[src/rtl/mem_access_stage_pkg.sv]
// Shared types for the memory-access stage: micro-ops, the execute bundle,
// FSM states and load-classification helpers.
package mem_access_stage_pkg;

  typedef enum logic [3:0] {
    OP_NOP,
    OP_LB,
    OP_LH,
    OP_LW,
    OP_LBU,
    OP_LHU,
    OP_FLWS,
    OP_SB,
    OP_SH,
    OP_SW,
    OP_FSWS
  } op_t;

  typedef struct packed {
    logic        load;
    logic        store;
    logic [31:0] addr;
    logic [3:0]  mask;
    logic [31:0] wdata;
  } mem_req_t;

  typedef enum logic [1:0] {
    IDLE,
    REQ,
    RESP,
    DONE
  } mem_state_e;

  function automatic logic is_signed_load(op_t op);
    return (op == OP_LB) || (op == OP_LH);
  endfunction

  function automatic logic is_fp_load(op_t op);
    return op == OP_FLWS;
  endfunction

endpackage

[src/rtl/mem_access_stage_load_align.sv]
// Load data extraction: picks the byte/half addressed by off
// and sign- or zero-extends it to a full word.
module mem_access_stage_load_align
  import mem_access_stage_pkg::*;
(
  input  logic [31:0] rdata,
  input  logic [1:0]  off,
  input  op_t         op,
  output logic [31:0] data
);

  logic [7:0]  byte_sel;
  logic [15:0] half_sel;
  logic        sgn;
  logic        is_b;
  logic        is_h;

  always_comb begin
    unique case (off)
      2'd0:    byte_sel = rdata[7:0];
      2'd1:    byte_sel = rdata[15:8];
      2'd2:    byte_sel = rdata[23:16];
      default: byte_sel = rdata[31:24];
    endcase
  end

  assign half_sel = off[1] ? rdata[31:16] : rdata[15:0];
  assign sgn      = is_signed_load(op);
  assign is_b     = (op == OP_LB) || (op == OP_LBU);
  assign is_h     = (op == OP_LH) || (op == OP_LHU);

  always_comb begin
    data = rdata;
    unique case (1'b1)
      is_b:    data = {{24{sgn & byte_sel[7]}}, byte_sel};
      is_h:    data = {{16{sgn & half_sel[15]}}, half_sel};
      default: data = rdata;
    endcase
  end

endmodule

[src/rtl/mem_access_stage.sv]
// Blocking memory stage: one word-aligned data-bus access at a time,
// load extraction and GPR/FPR writeback, with flush-kill and timeout.
module mem_access_stage
  import mem_access_stage_pkg::*;
#(
  parameter int unsigned TIMEOUT_CYCLES = 255
) (
  input  logic        clk,
  input  logic        rst,
  input  logic        flush,
  input  logic        in_valid,
  input  op_t         op,
  input  mem_req_t    mem_req,
  output logic        mem_busy,
  output logic        bus_req,
  output logic        bus_we,
  output logic [31:0] bus_addr,
  output logic [3:0]  bus_be,
  output logic [31:0] bus_wdata,
  input  logic        bus_gnt,
  input  logic        bus_rvalid,
  input  logic [31:0] bus_rdata,
  input  logic        bus_err,
  output logic        wb_valid,
  output logic [31:0] gpr_wdata,
  output logic [31:0] fpr_wdata,
  output logic        load_fault,
  output logic        store_fault
);

  mem_state_e  state;
  op_t         op_q;
  logic [1:0]  off_q;
  logic        kill_q;
  logic        err_q;
  logic [15:0] tmo_cnt;

  logic        accept;
  logic        resp_hit;
  logic        tmo_hit;
  logic        to_done;
  logic        fp_ld;
  logic [31:0] rsp_data;
  logic [31:0] ext_data;

  assign accept = (state == IDLE) & in_valid
                & (mem_req.load | mem_req.store) & ~flush;

  assign mem_busy = accept | (state == REQ) | (state == RESP);
  assign bus_req  = (state == REQ);

  assign tmo_hit  = (tmo_cnt == 16'(TIMEOUT_CYCLES - 1));
  assign resp_hit = ((state == REQ) & bus_gnt & bus_rvalid)
                  | ((state == RESP) & bus_rvalid);
  assign to_done  = resp_hit | ((state == RESP) & tmo_hit);

  // A timed-out access has no read data; extract from zero.
  assign rsp_data = resp_hit ? bus_rdata : 32'h0;
  assign fp_ld    = is_fp_load(op_q);

  mem_access_stage_load_align u_load_align (
    .rdata (rsp_data),
    .off   (off_q),
    .op    (op_q),
    .data  (ext_data)
  );

  assign wb_valid    = (state == DONE) & ~kill_q & ~flush;
  assign load_fault  = wb_valid & err_q & ~bus_we;
  assign store_fault = wb_valid & err_q & bus_we;

  always_ff @(posedge clk) begin
    if (rst) begin
      state     <= IDLE;
      op_q      <= OP_NOP;
      off_q     <= 2'b00;
      kill_q    <= 1'b0;
      err_q     <= 1'b0;
      tmo_cnt   <= 16'h0;
      bus_we    <= 1'b0;
      bus_addr  <= 32'h0;
      bus_be    <= 4'h0;
      bus_wdata <= 32'h0;
      gpr_wdata <= 32'h0;
      fpr_wdata <= 32'h0;
    end else begin
      unique case (state)
        IDLE: begin
          kill_q  <= 1'b0;
          tmo_cnt <= 16'h0;
          if (accept) begin
            op_q      <= op;
            off_q     <= mem_req.addr[1:0];
            bus_we    <= mem_req.store;
            bus_addr  <= {mem_req.addr[31:2], 2'b00};
            bus_be    <= mem_req.mask;
            bus_wdata <= mem_req.wdata;
            err_q     <= 1'b0;
            state     <= REQ;
          end
        end
        REQ: begin
          if (flush) kill_q <= 1'b1;
          if (bus_gnt) state <= bus_rvalid ? DONE : RESP;
        end
        RESP: begin
          if (flush) kill_q <= 1'b1;
          if (to_done) begin
            tmo_cnt <= 16'h0;
            state   <= DONE;
          end else begin
            tmo_cnt <= tmo_cnt + 16'h1;
          end
        end
        DONE: begin
          kill_q <= 1'b0;
          state  <= IDLE;
        end
        default: state <= IDLE;
      endcase

      if (to_done) begin
        err_q     <= resp_hit ? bus_err : 1'b1;
        gpr_wdata <= (bus_we | fp_ld) ? 32'h0 : ext_data;
        fpr_wdata <= (~bus_we & fp_ld) ? rsp_data : 32'h0;
      end
    end
  end

endmodule

[config.mk]
export PLATFORM = asap7
export DESIGN_NAME = mem_access_stage
export DESIGN_NICKNAME = d
export VERILOG_FILES = /design/src/rtl/mem_access_stage_pkg.sv /design/src/rtl/mem_access_stage_load_align.sv /design/src/rtl/mem_access_stage.sv
export SDC_FILE = /design/constraint.sdc
export NUM_CORES = 1
export LEC_CHECK = 0
export ABC_AREA = 0
export ABC_CLOCK_PERIOD_IN_PS = 1010
export BUFFER_PORTS_ARGS = -buffer_cell BUFx2_ASAP7_75t_R
export CAP_MARGIN = 20
export CORE_MARGIN = 1
export CORE_UTILIZATION = 35
export CORNER = TC
export DETAILED_ROUTE_END_ITERATION = 16
export GPL_TIMING_DRIVEN = 1
export PLACE_DENSITY = 0.57
export RECOVER_POWER = 50
export SLEW_MARGIN = 20
export SYNTH_ARGS = -nofsm -noshare
export SYNTH_HDL_FRONTEND = slang
export SYNTH_HIERARCHICAL = 1
export SYNTH_MINIMUM_KEEP_SIZE = 0
export SYNTH_SLANG_ARGS = --single-unit
[constraint.sdc]
# times in ps, capacitances in fF
create_clock -name clk -period 1010 [get_ports clk]
set_input_delay 50.5 -clock clk [delete_from_list [all_inputs] [get_ports clk]]
set_output_delay 50.5 -clock clk [all_outputs]
set_load 10 [all_outputs]
==> results of run 1 <==
[power groups by stage]
stage               combinational (mW)  sequential [mW]  clock (mW)
floorplan                        0.101            0.211           0
detailed placement               0.121            0.212           0
global route                     0.128            0.206       0.194
CTS                              0.124            0.206       0.188
finish                           0.123            0.206       0.186
global placement                 0.121            0.212           0
[critical path: stages, from the launching register on]
cell and delay [ps]:
DFFHQNx1_ASAP7_75t_R 82, INVx1_ASAP7_75t_R 39, AND3x1_ASAP7_75t_R 38, OR2x2_ASAP7_75t_R 64, AND3x1_ASAP7_75t_R 44, NAND2x1_ASAP7_75t_R 11
OA211x2_ASAP7_75t_R 44, AOI211x1_ASAP7_75t_R 45, AO21x2_ASAP7_75t_R 54, AO21x2_ASAP7_75t_R 27, AND2x2_ASAP7_75t_R 20, AO21x1_ASAP7_75t_R 19
[registers in the layout (all words and copies together) (netlist names), 4 cells and up]
| register | cells |
|---|---|
| bus_addr | 30 |
| bus_be | 4 |
| bus_wdata | 32 |
| fpr_wdata | 32 |
| gpr_wdata | 32 |
| op_q | 4 |
| tmo_cnt | 16 |
[final timing paths]
path | to | cells past startpoint
min | fpr_wdata[19] | 3
min reg2reg | tmo_cnt[11] | 1
max | gpr_wdata[16] | 11
max reg2reg | gpr_wdata[16] | 11
[final cells by class]
cell class	count	area (um^2)
fill	1608	176
multi-input combinational	523	52.9
sequential	157	45.8
timing repair buffer	290	21.2
inverter	160	7.03
clock buffer	23	4.99
tap	130	3.79
clock inverter	9	0.816
tie	2	0.0875
[per-layer routing]
layer | routed length [um] | share of wire [%] | vias up
M1 | - | - | 3580
M7 | 0 | 0 | -
M6 | 0 | 0 | 0
M4 | 341 | 12 | 155
M3 | 1220 | 41 | 572
M2 | 1230 | 41 | 4759
M5 | 170 | 5.7 | 0
[Yosys cell counts, types with 11 or more instances]
| master | count |
|---|---|
| AND4x1_ASAP7_75t_R | 38 |
| OAI21x1_ASAP7_75t_R | 11 |
| AO32x1_ASAP7_75t_R | 33 |
| AO21x2_ASAP7_75t_R | 12 |
| BUFx3_ASAP7_75t_R | 11 |
| OA21x2_ASAP7_75t_R | 16 |
| OR2x2_ASAP7_75t_R | 85 |
| DFFHQNx1_ASAP7_75t_R | 157 |
| OA211x2_ASAP7_75t_R | 82 |
| AND2x2_ASAP7_75t_R | 64 |
| INVx1_ASAP7_75t_R | 159 |
| BUFx2_ASAP7_75t_R | 60 |
| AO21x1_ASAP7_75t_R | 71 |
| AND3x1_ASAP7_75t_R | 36 |
| NOR2x1_ASAP7_75t_R | 16 |
[cells in the final DEF, fill, tap and decap left out, types with 4 or more instances in the layout]
cell type | netlist | layout
AND2x2_ASAP7_75t_R | 64 | 64
AND3x1_ASAP7_75t_R | 36 | 36
AND4x1_ASAP7_75t_R | 38 | 38
AO21x1_ASAP7_75t_R | 71 | 71
AO21x2_ASAP7_75t_R | 12 | 12
AO221x1_ASAP7_75t_R | 10 | 10
AO221x2_ASAP7_75t_R | 5 | 5
AO32x1_ASAP7_75t_R | 33 | 33
AOI21x1_ASAP7_75t_R | 6 | 6
BUFx10_ASAP7_75t_R | 0 | 16
BUFx2_ASAP7_75t_R | 60 | 287
BUFx3_ASAP7_75t_R | 11 | 4
DFFHQNx1_ASAP7_75t_R | 157 | 157
INVx1_ASAP7_75t_R | 159 | 158
INVx3_ASAP7_75t_R | 0 | 4
INVx5_ASAP7_75t_R | 0 | 4
NAND2x1_ASAP7_75t_R | 6 | 6
NOR2x1_ASAP7_75t_R | 16 | 16
OA211x2_ASAP7_75t_R | 82 | 82
OA21x2_ASAP7_75t_R | 16 | 16
OAI21x1_ASAP7_75t_R | 11 | 11
OR2x2_ASAP7_75t_R | 85 | 85
OR3x1_ASAP7_75t_R | 5 | 5
OR4x1_ASAP7_75t_R | 8 | 8
[stage by stage]
stage / cells / instance area, um^2 / hold slack, ps / util, %
after detailed placement: 1224 / 128 / 58.6 / 41.0
final: 1294 / 137 / 5.79 / 43.7
after global routing: 1294 / 137 / 0.199 / 43.7
after CTS: 1292 / 137 / 0.306 / 43.7
after global placement: 1224 / 128 / 58.3 / 41.0
after floorplan: 917 / 112 / 55.1 / -
[kinds of logic (layout without fill, tap and decap cells)]
| family | Yosys count | in the layout | share of synthesized area (%) |
|---|---|---|---|
| AND/OR/NAND/NOR | 269 | 269 | 22.4 |
| flip-flops | 157 | 157 | 41.0 |
| other | 1 | 2 | 0.0391 |
| AO/OA/AOI/OAI | 252 | 252 | 24.8 |
| buffers and inverters | 235 | 482 | 11.5 |
| XOR/XNOR | 2 | 2 | 0.313 |
==> flow_summary.ini, run 1 <==
[outcome]
outcome = completed

[synthesis]
yosys-top-cells-area = DFFHQNx1_ASAP7_75t_R, OA211x2_ASAP7_75t_R, OR2x2_ASAP7_75t_R, INVx1_ASAP7_75t_R, AO21x1_ASAP7_75t_R
synth_seq_cells = 157
synth-seq-area-share_pct = 41.0
yosysTopAreaCell = DFFHQNx1_ASAP7_75t_R
syn_area_per_cell_um2 = 0.122
synthesis.area_um2 = 112
netlist-cell-type-count = 36
yosys.area.top_type_share_pct = 41.0
synth_warn = 33
synth_cells = 916
synthFlopType = DFFHQNx1_ASAP7_75t_R
asyncSetResetFlopFracSynth_pct = 0

[worst_setup_path]
timing.reg2reg.setup_slack_ps = 503
critPathRequiredTime_ps = 1081
setup.worst_path.end_class = register
worst-endpoint-arrival_ps = 578
cp_max_fo = 34
category_of_the_most_critical_setup_path = register to register
startpoint_type = register
reg2reg_start = state[0]
crit_path_start = state[0]

[min_path]
hold_start = bus_rdata[19]
hold_path.class = input port to register

[power]
ir_drop_mv = 1.32
internal_power_uw = 353
p_switching_uw = 161
combPwrFrac_pct = 23.9
seq_power_share_pct = 40.0
clockPowerShare_pct = 36.1
p_per_area_mw_per_mm2 = 3770
totalPowerFinal_uw = 515
power.static_leakage_nw = 139
switching_share_pct = 31.4

[layout]
layout.nets = 1264
synthToLayoutAreaGrowth_pct = 22.2
layout-drive-gt1-share_pct = 50.9
num_antenna_cells = 0

[global_routing]
grt_most_used_layer = M2
globalRouteTotalUtil_pct = 8.93
m3_usage_pct = 15.2
grt_use_m4_pct = 4.08
m2_usage_pct = 21.4
global_route_wire_length_before_repair_um = 4410
pin_count_of_the_biggest_net_entering_global_routing = 107
via_count_of_the_first_global_routing_pass = 8195
grt_overflow = 0

[sta]
totalNegativeSetupSlack_ps = 0
tightest_slew_ps = 281
finalSetupViolCount = 0
post-route-worst-setup-slack_ps = 503
timing_max_transition_violations_final = 0
finalCritPeriodShare_pct = 50.2
f_max_ghz = 1.97
hold_violations = 0
final.setup_skew_ps = 5.48
fin_crit_ps = 507
slew_headroom_pct = 12.1
rsz0062_at_grt = no

[job]
timing.max_cap.violations = 0

[drt]
antenna_left = 0
drcViolationCount = 0
finalWirelength_um = 2960
drt_pass1_iterations = 4
route.detailed.wl_per_inst_um = 2.29
drt_first_iter_violations = 232
routed_via_density = 7.01
routed-via-count = 9066

[clock_network]
cts_htree_levels = 4
tritoncts.num_buffers = 17
clock-sinks = 157
clk_pin_slew_ps = 17
clk_root_buffer_cell = BUFx4_ASAP7_75t_R
postCtsSetupBuffers = 0
tritoncts_clock_tree = done
cts_resized = 0
clk-insertion-delay-late_ps = 86
cts.hold.buffers_added = 36
max-clock-path-buffers = 2

[floorplan]
fp-row-count = 65
chipHeight_um = 19.9
initial_utilization_pct = 35.7
area_of_the_placeable_core_um2 = 313
dieArea_um2 = 395
die_width_um = 19.9
ioPinCount = 251

[placement]
hpwlAfterDp_um = 2080
io_buffers = 248
pre_cts_ws_ps = 504
gpl_wtd_cong = 0.567
Note: power is estimated with default switching activity, not from simulation.
==> run 2: changes to the inputs <==
--- a/config.mk
+++ b/config.mk
@@ -6,7 +6,7 @@
 export NUM_CORES = 1
 export LEC_CHECK = 0
 export ABC_AREA = 0
-export ABC_CLOCK_PERIOD_IN_PS = 1010
+export ABC_CLOCK_PERIOD_IN_PS = 507
 export BUFFER_PORTS_ARGS = -buffer_cell BUFx2_ASAP7_75t_R
 export CAP_MARGIN = 20
 export CORE_MARGIN = 1
==> constraint.sdc (replaced) <==
# times in ps, capacitances in fF
create_clock -name clk -period 507 [get_ports clk]
set_input_delay 25.35 -clock clk [delete_from_list [all_inputs] [get_ports clk]]
set_output_delay 25.35 -clock clk [all_outputs]
set_load 10 [all_outputs]
==> run 2 against run 1 <==
Cell count rose by 12%. Critical path depth rose by 1. Core utilization rose by 3.9 points. Wire length rose by 5.2%. Global-route usage rose by 0.43 points. Power rose by 100%. Fmax rose by 17%. Hold slack improved by 1.5 ps. Critical endpoint is now gpr_wdata[2].
==> flow_summary.ini, run 2 (synthesis gave the netlist of run 1 again) <==
[layout]
layout-drive-gt1-share_pct = 56.7
footprint_of_the_multi_input_gates_um2 = 52.9
synthToLayoutAreaGrowth_pct = 33.2
mostFrequentLayoutCell = BUFx2_ASAP7_75t_R
fillerInstances = 1635
final_core_utilization_pct = 47.6
reg.largest.list = bus_wdata: 32 flops, fpr_wdata: 32 flops, gpr_wdata: 32 flops
post_layout_nonfiller_instances = 1450
layout_common_cells = BUFx2_ASAP7_75t_R, INVx1_ASAP7_75t_R, DFFHQNx1_ASAP7_75t_R
layout.nets = 1420
num_antenna_cells = 0
area.sequential_um2 = 45.8

[placement]
io_buffers = 248
gpl_wtd_cong = 0.557
place.detailed.instances = 1232
hpwlAfterDp_um = 2120
pre_cts_ws_ps = 84.0

[min_path]
hold_start = mem_req[60]
worstHoldEndpoint = bus_addr[24]
hold_path.class = input port to register
worst_hold_path_depth = 4

[worst_setup_path]
category_of_the_most_critical_setup_path = register to register
reg2reg_depth = 12
timing.reg2reg.setup_slack_ps = 74
crit_path_start = state[1]
worstReg2RegEnd = gpr_wdata[2]
critPathRequiredTime_ps = 586
setup.worst_path.end_class = register
worst-endpoint-arrival_ps = 512
cp_max_fo = 19
startpoint_type = register
reg2reg_start = state[1]

[clock_network]
clock-sinks = 157
clk_pin_slew_ps = 17
tritoncts.num_buffers = 17
max-clock-path-buffers = 2
clk_root_buffer_cell = BUFx4_ASAP7_75t_R
cts_htree_levels = 4
tritoncts_clock_tree = done
cts_resized = 0
clk-insertion-delay-late_ps = 87

[drt]
antenna_left = 0
route.detailed.wl_per_inst_um = 2.15
routed-via-count = 9834
m4RoutedLength_um = 340
dr_wl_m3_um = 1330
routed_via_density = 6.78
drt_pass1_iterations = 4
finalWirelength_um = 3110
detail_route.wirelength.m2_um = 1280
drt_first_iter_violations = 232
drcViolationCount = 0
routed.top_layer = M5

[sta]
f_max_ghz = 2.31
post-route-worst-setup-slack_ps = 74.1
hold_violations = 0
slew_headroom_pct = 31.9
tightest_slew_ps = 218
final.setup_skew_ps = 5.66
finalSetupViolCount = 0
fin_crit_ps = 433
rsz0062_at_grt = no
totalNegativeSetupSlack_ps = 0
finalCritPeriodShare_pct = 85.4
timing_max_transition_violations_final = 0

[floorplan]
ioPinCount = 251
die_width_um = 19.9
fp-row-count = 65
chipHeight_um = 19.9
initial_utilization_pct = 35.7
dieArea_um2 = 395
area_of_the_placeable_core_um2 = 313

[global_routing]
grt_overflow = 0
global_route_wire_length_before_repair_um = 4660
pin_count_of_the_biggest_net_entering_global_routing = 110
globalRouteTotalUtil_pct = 9.35
via_count_of_the_first_global_routing_pass = 8860

[power]
power.static_leakage_nw = 154
p_per_area_mw_per_mm2 = 7060
ir_drop_mv = 2.47

[job]
timing.max_cap.violations = 0

[outcome]
outcome = completed
-- run 2: critical path: stages (launching register included) --
cell	delay (ps)
DFFHQNx1_ASAP7_75t_R	77
INVx1_ASAP7_75t_R	23
AND2x2_ASAP7_75t_R	35
OR2x2_ASAP7_75t_R	45
BUFx3_ASAP7_75t_R	42
AND3x1_ASAP7_75t_R	29
AND2x2_ASAP7_75t_R	22
AO21x1_ASAP7_75t_R	21
OR2x2_ASAP7_75t_R	22
OA211x2_ASAP7_75t_R	34
AO221x1_ASAP7_75t_R	31
AND2x2_ASAP7_75t_R	21
AO21x1_ASAP7_75t_R	21
-- run 2: how the worst max path moves through the flow --
| stage | slack, ps | cells after the start | end |
|---|---|---|---|
| final | 74 | 12 | gpr_wdata[2] |
| after CTS | 77 | 12 | gpr_wdata[2] |
| after global placement | 89 | 12 | gpr_wdata[0] |
| after floorplan | 69 | 14 | gpr_wdata[16] |
| after detailed placement | 84 | 12 | gpr_wdata[0] |
| after global routing | 59 | 12 | gpr_wdata[2] |
-- run 2: layout make-up --
cell class	instances	share of cell area (%)
multi-input cells	523	35.5
flip-flops and latches	157	30.8
repair buffers	446	22.4
inverters	160	4.72
clock buffers	23	3.41
well taps	130	2.55
clock inverters	9	0.539
tie cells	2	0.0588
-- run 2: metal layers --
layer	GRT usage, %	vias up
M2	22.6	5176
M1	-	3892
M5	3.12	0
M6	0	0
M4	3.78	164
M7	0	-
M3	16.6	602
-- run 2: repair_timing --
item	4_1_cts	5_1_grt
hold buffers	184	0
hold endpoints to repair	108	0
setup buffers	0	0
-- run 2: through the flow --
stage               power, mW  area, um^2  hold slack [ps]
finish                   1.05         149             7.31
global route             1.08         149            0.589
CTS                      1.06         148             2.69
detailed placement      0.667         129             53.2
global placement        0.668         129             53.6
floorplan               0.621         112             34.2
-- run 2: power breakdown --
group / internal, mW / total (mW) / switching [mW]
clock network: 0.219 / 0.372 / 0.153
registers: 0.400 / 0.410 / 0.00957
logic: 0.105 / 0.269 / 0.164
total: 0.725 / 1.05 / 0.326
==> run 3: changes to the inputs <==
--- a/config.mk
+++ b/config.mk
@@ -10,13 +10,13 @@
 export BUFFER_PORTS_ARGS = -buffer_cell BUFx2_ASAP7_75t_R
 export CAP_MARGIN = 20
 export CORE_MARGIN = 1
-export CORE_UTILIZATION = 35
+export CORE_UTILIZATION = 54
 export CORNER = TC
 export DETAILED_ROUTE_END_ITERATION = 16
 export GPL_TIMING_DRIVEN = 1
-export PLACE_DENSITY = 0.57
+export PLACE_DENSITY = 0.81
 export RECOVER_POWER = 50
-export SLEW_MARGIN = 20
+export SLEW_MARGIN = 25
 export SYNTH_ARGS = -nofsm -noshare
 export SYNTH_HDL_FRONTEND = slang
 export SYNTH_HIERARCHICAL = 1
==> run 3 against run 2 <==
Die area decreased by 32%. Hold slack got worse by 0.89 ps. Flip-flop and latch count unchanged. Sequential share of layout area increased by 0.073 points. First-iteration DRC count decreased by 16%. Sequential power about the same. Critical path depth decreased by 1. Cell count decreased by 2.2%. Non-clock buffer count decreased by 6. Via count increased by 1.9%. Clock skew increased by 0.45 ps. Wire length decreased by 5.3%. Critical path type unchanged. Highest routed layer unchanged.
==> flow_summary.ini, run 3 (synthesis gave the netlist of run 1 again) <==
[clock_network]
cts_htree_levels = 4
clk_root_buffer_cell = BUFx4_ASAP7_75t_R
tritoncts.num_buffers = 17
clk_pin_slew_ps = 17
cts_resized = 0
clk-insertion-delay-late_ps = 85
postCtsSetupBuffers = 0
tritoncts_clock_tree = done
clock-sinks = 157
max-clock-path-buffers = 2

[worst_setup_path]
cp_max_fo = 16
startpoint_type = register
critPathRequiredTime_ps = 577
worst-endpoint-arrival_ps = 516
setup.worst_path.end_class = register
category_of_the_most_critical_setup_path = register to register

[power]
power.static_leakage_nw = 153
ir_drop_mv = 2.90
p_per_area_mw_per_mm2 = 7220

[layout]
layout_common_cells = BUFx2_ASAP7_75t_R, INVx1_ASAP7_75t_R, DFFHQNx1_ASAP7_75t_R
mostFrequentLayoutCell = BUFx2_ASAP7_75t_R
reg.largest.list = bus_wdata: 32 flops, fpr_wdata: 32 flops, gpr_wdata: 32 flops
synthToLayoutAreaGrowth_pct = 32.8
layout.nets = 1414
layout-drive-gt1-share_pct = 56.5
num_antenna_cells = 0
final_core_utilization_pct = 73.9

[drt]
antenna_left = 0
routed_via_density = 7.07
drcViolationCount = 0
routed-via-count = 10000
drt_pass1_iterations = 4
finalWirelength_um = 2950
drt_first_iter_violations = 195
route.detailed.wl_per_inst_um = 2.08

[placement]
gpl_wtd_cong = 0.591
io_buffers = 248
pre_cts_ws_ps = 70.5
hpwlAfterDp_um = 1890

[global_routing]
via_count_of_the_first_global_routing_pass = 9146
global_route_wire_length_before_repair_um = 4530
pin_count_of_the_biggest_net_entering_global_routing = 108
globalRouteTotalUtil_pct = 13.0
grt_overflow = 0

[floorplan]
die_width_um = 16.4
initial_utilization_pct = 55.6
area_of_the_placeable_core_um2 = 201
chipHeight_um = 16.4
ioPinCount = 251
dieArea_um2 = 268
fp-row-count = 52

[sta]
final.setup_skew_ps = 6.11
finalSetupViolCount = 0
timing_max_transition_violations_final = 0
tightest_slew_ps = 279
finalCritPeriodShare_pct = 88.0
rsz0062_at_grt = no
hold_violations = 0
slew_headroom_pct = 12.8
totalNegativeSetupSlack_ps = 0
fin_crit_ps = 446
post-route-worst-setup-slack_ps = 60.7
f_max_ghz = 2.24

[job]
timing.max_cap.violations = 0

[outcome]
outcome = completed

[min_path]
hold_path.class = input port to register
run 3: power by group:
part	total (mW)	internal, mW	switching (mW)
clock	0.397	0.231	0.166
sequential	0.409	0.400	0.00909
combinational	0.265	0.102	0.163
run 3: what timing repair did:
item	CTS	global route
endpoints found under the hold margin	109	1
setup endpoints to repair	0	0
hold buffers	180	1
run 3: path summary, 6_finish.rpt:
kind	startpoint	to	slack [ps]	depth (start not counted)
worst max-delay path	state[1]	gpr_wdata[17]	61	11
worst min register to register	tmo_cnt[11]	tmo_cnt[11]	58	1
worst min-delay path	mem_req[69]	bus_we	6	5
worst max register to register	state[1]	gpr_wdata[17]	61	11
run 3: final cells by class:
class	count	area (um^2)
multi-input combinational	523	52.9
fill	932	52.5
sequential	157	45.8
timing repair buffer	440	32.3
inverter	160	7.03
clock buffer	21	5.12
tap	104	3.03
clock inverter	11	2.26
tie	2	0.0875
run 3: stage by stage:
stage | hold WS, ps | total power, mW | instance area, um^2 | cells
global route | 3.92 | 1.09 | 148 | 1418
floorplan | 34.2 | 0.621 | 112 | 917
CTS | 0.248 | 1.07 | 149 | 1417
finish | 6.42 | 1.07 | 148 | 1418
global placement | 52.7 | 0.663 | 128 | 1205
detailed placement | 53.0 | 0.664 | 128 | 1205
run 3: metal layers:
layer	vias up	wire length, um	GRT usage [%]
M1	3880	-	-
M2	5145	1030	30.0
M3	840	1360	24.7
M4	155	423	4.68
M5	0	143	4.23
M6	0	0	0
M7	-	0	0
run 3: critical path: stages, from the launching register on:
cell	delay [ps]
DFFHQNx1_ASAP7_75t_R	76
INVx1_ASAP7_75t_R	25
AND2x2_ASAP7_75t_R	36
OR2x2_ASAP7_75t_R	35
AND3x1_ASAP7_75t_R	35
NAND2x1_ASAP7_75t_R	11
OA211x2_ASAP7_75t_R	43
AOI211x1_ASAP7_75t_R	46
AO21x2_ASAP7_75t_R	54
AO21x2_ASAP7_75t_R	27
AND2x2_ASAP7_75t_R	20
AO21x1_ASAP7_75t_R	19
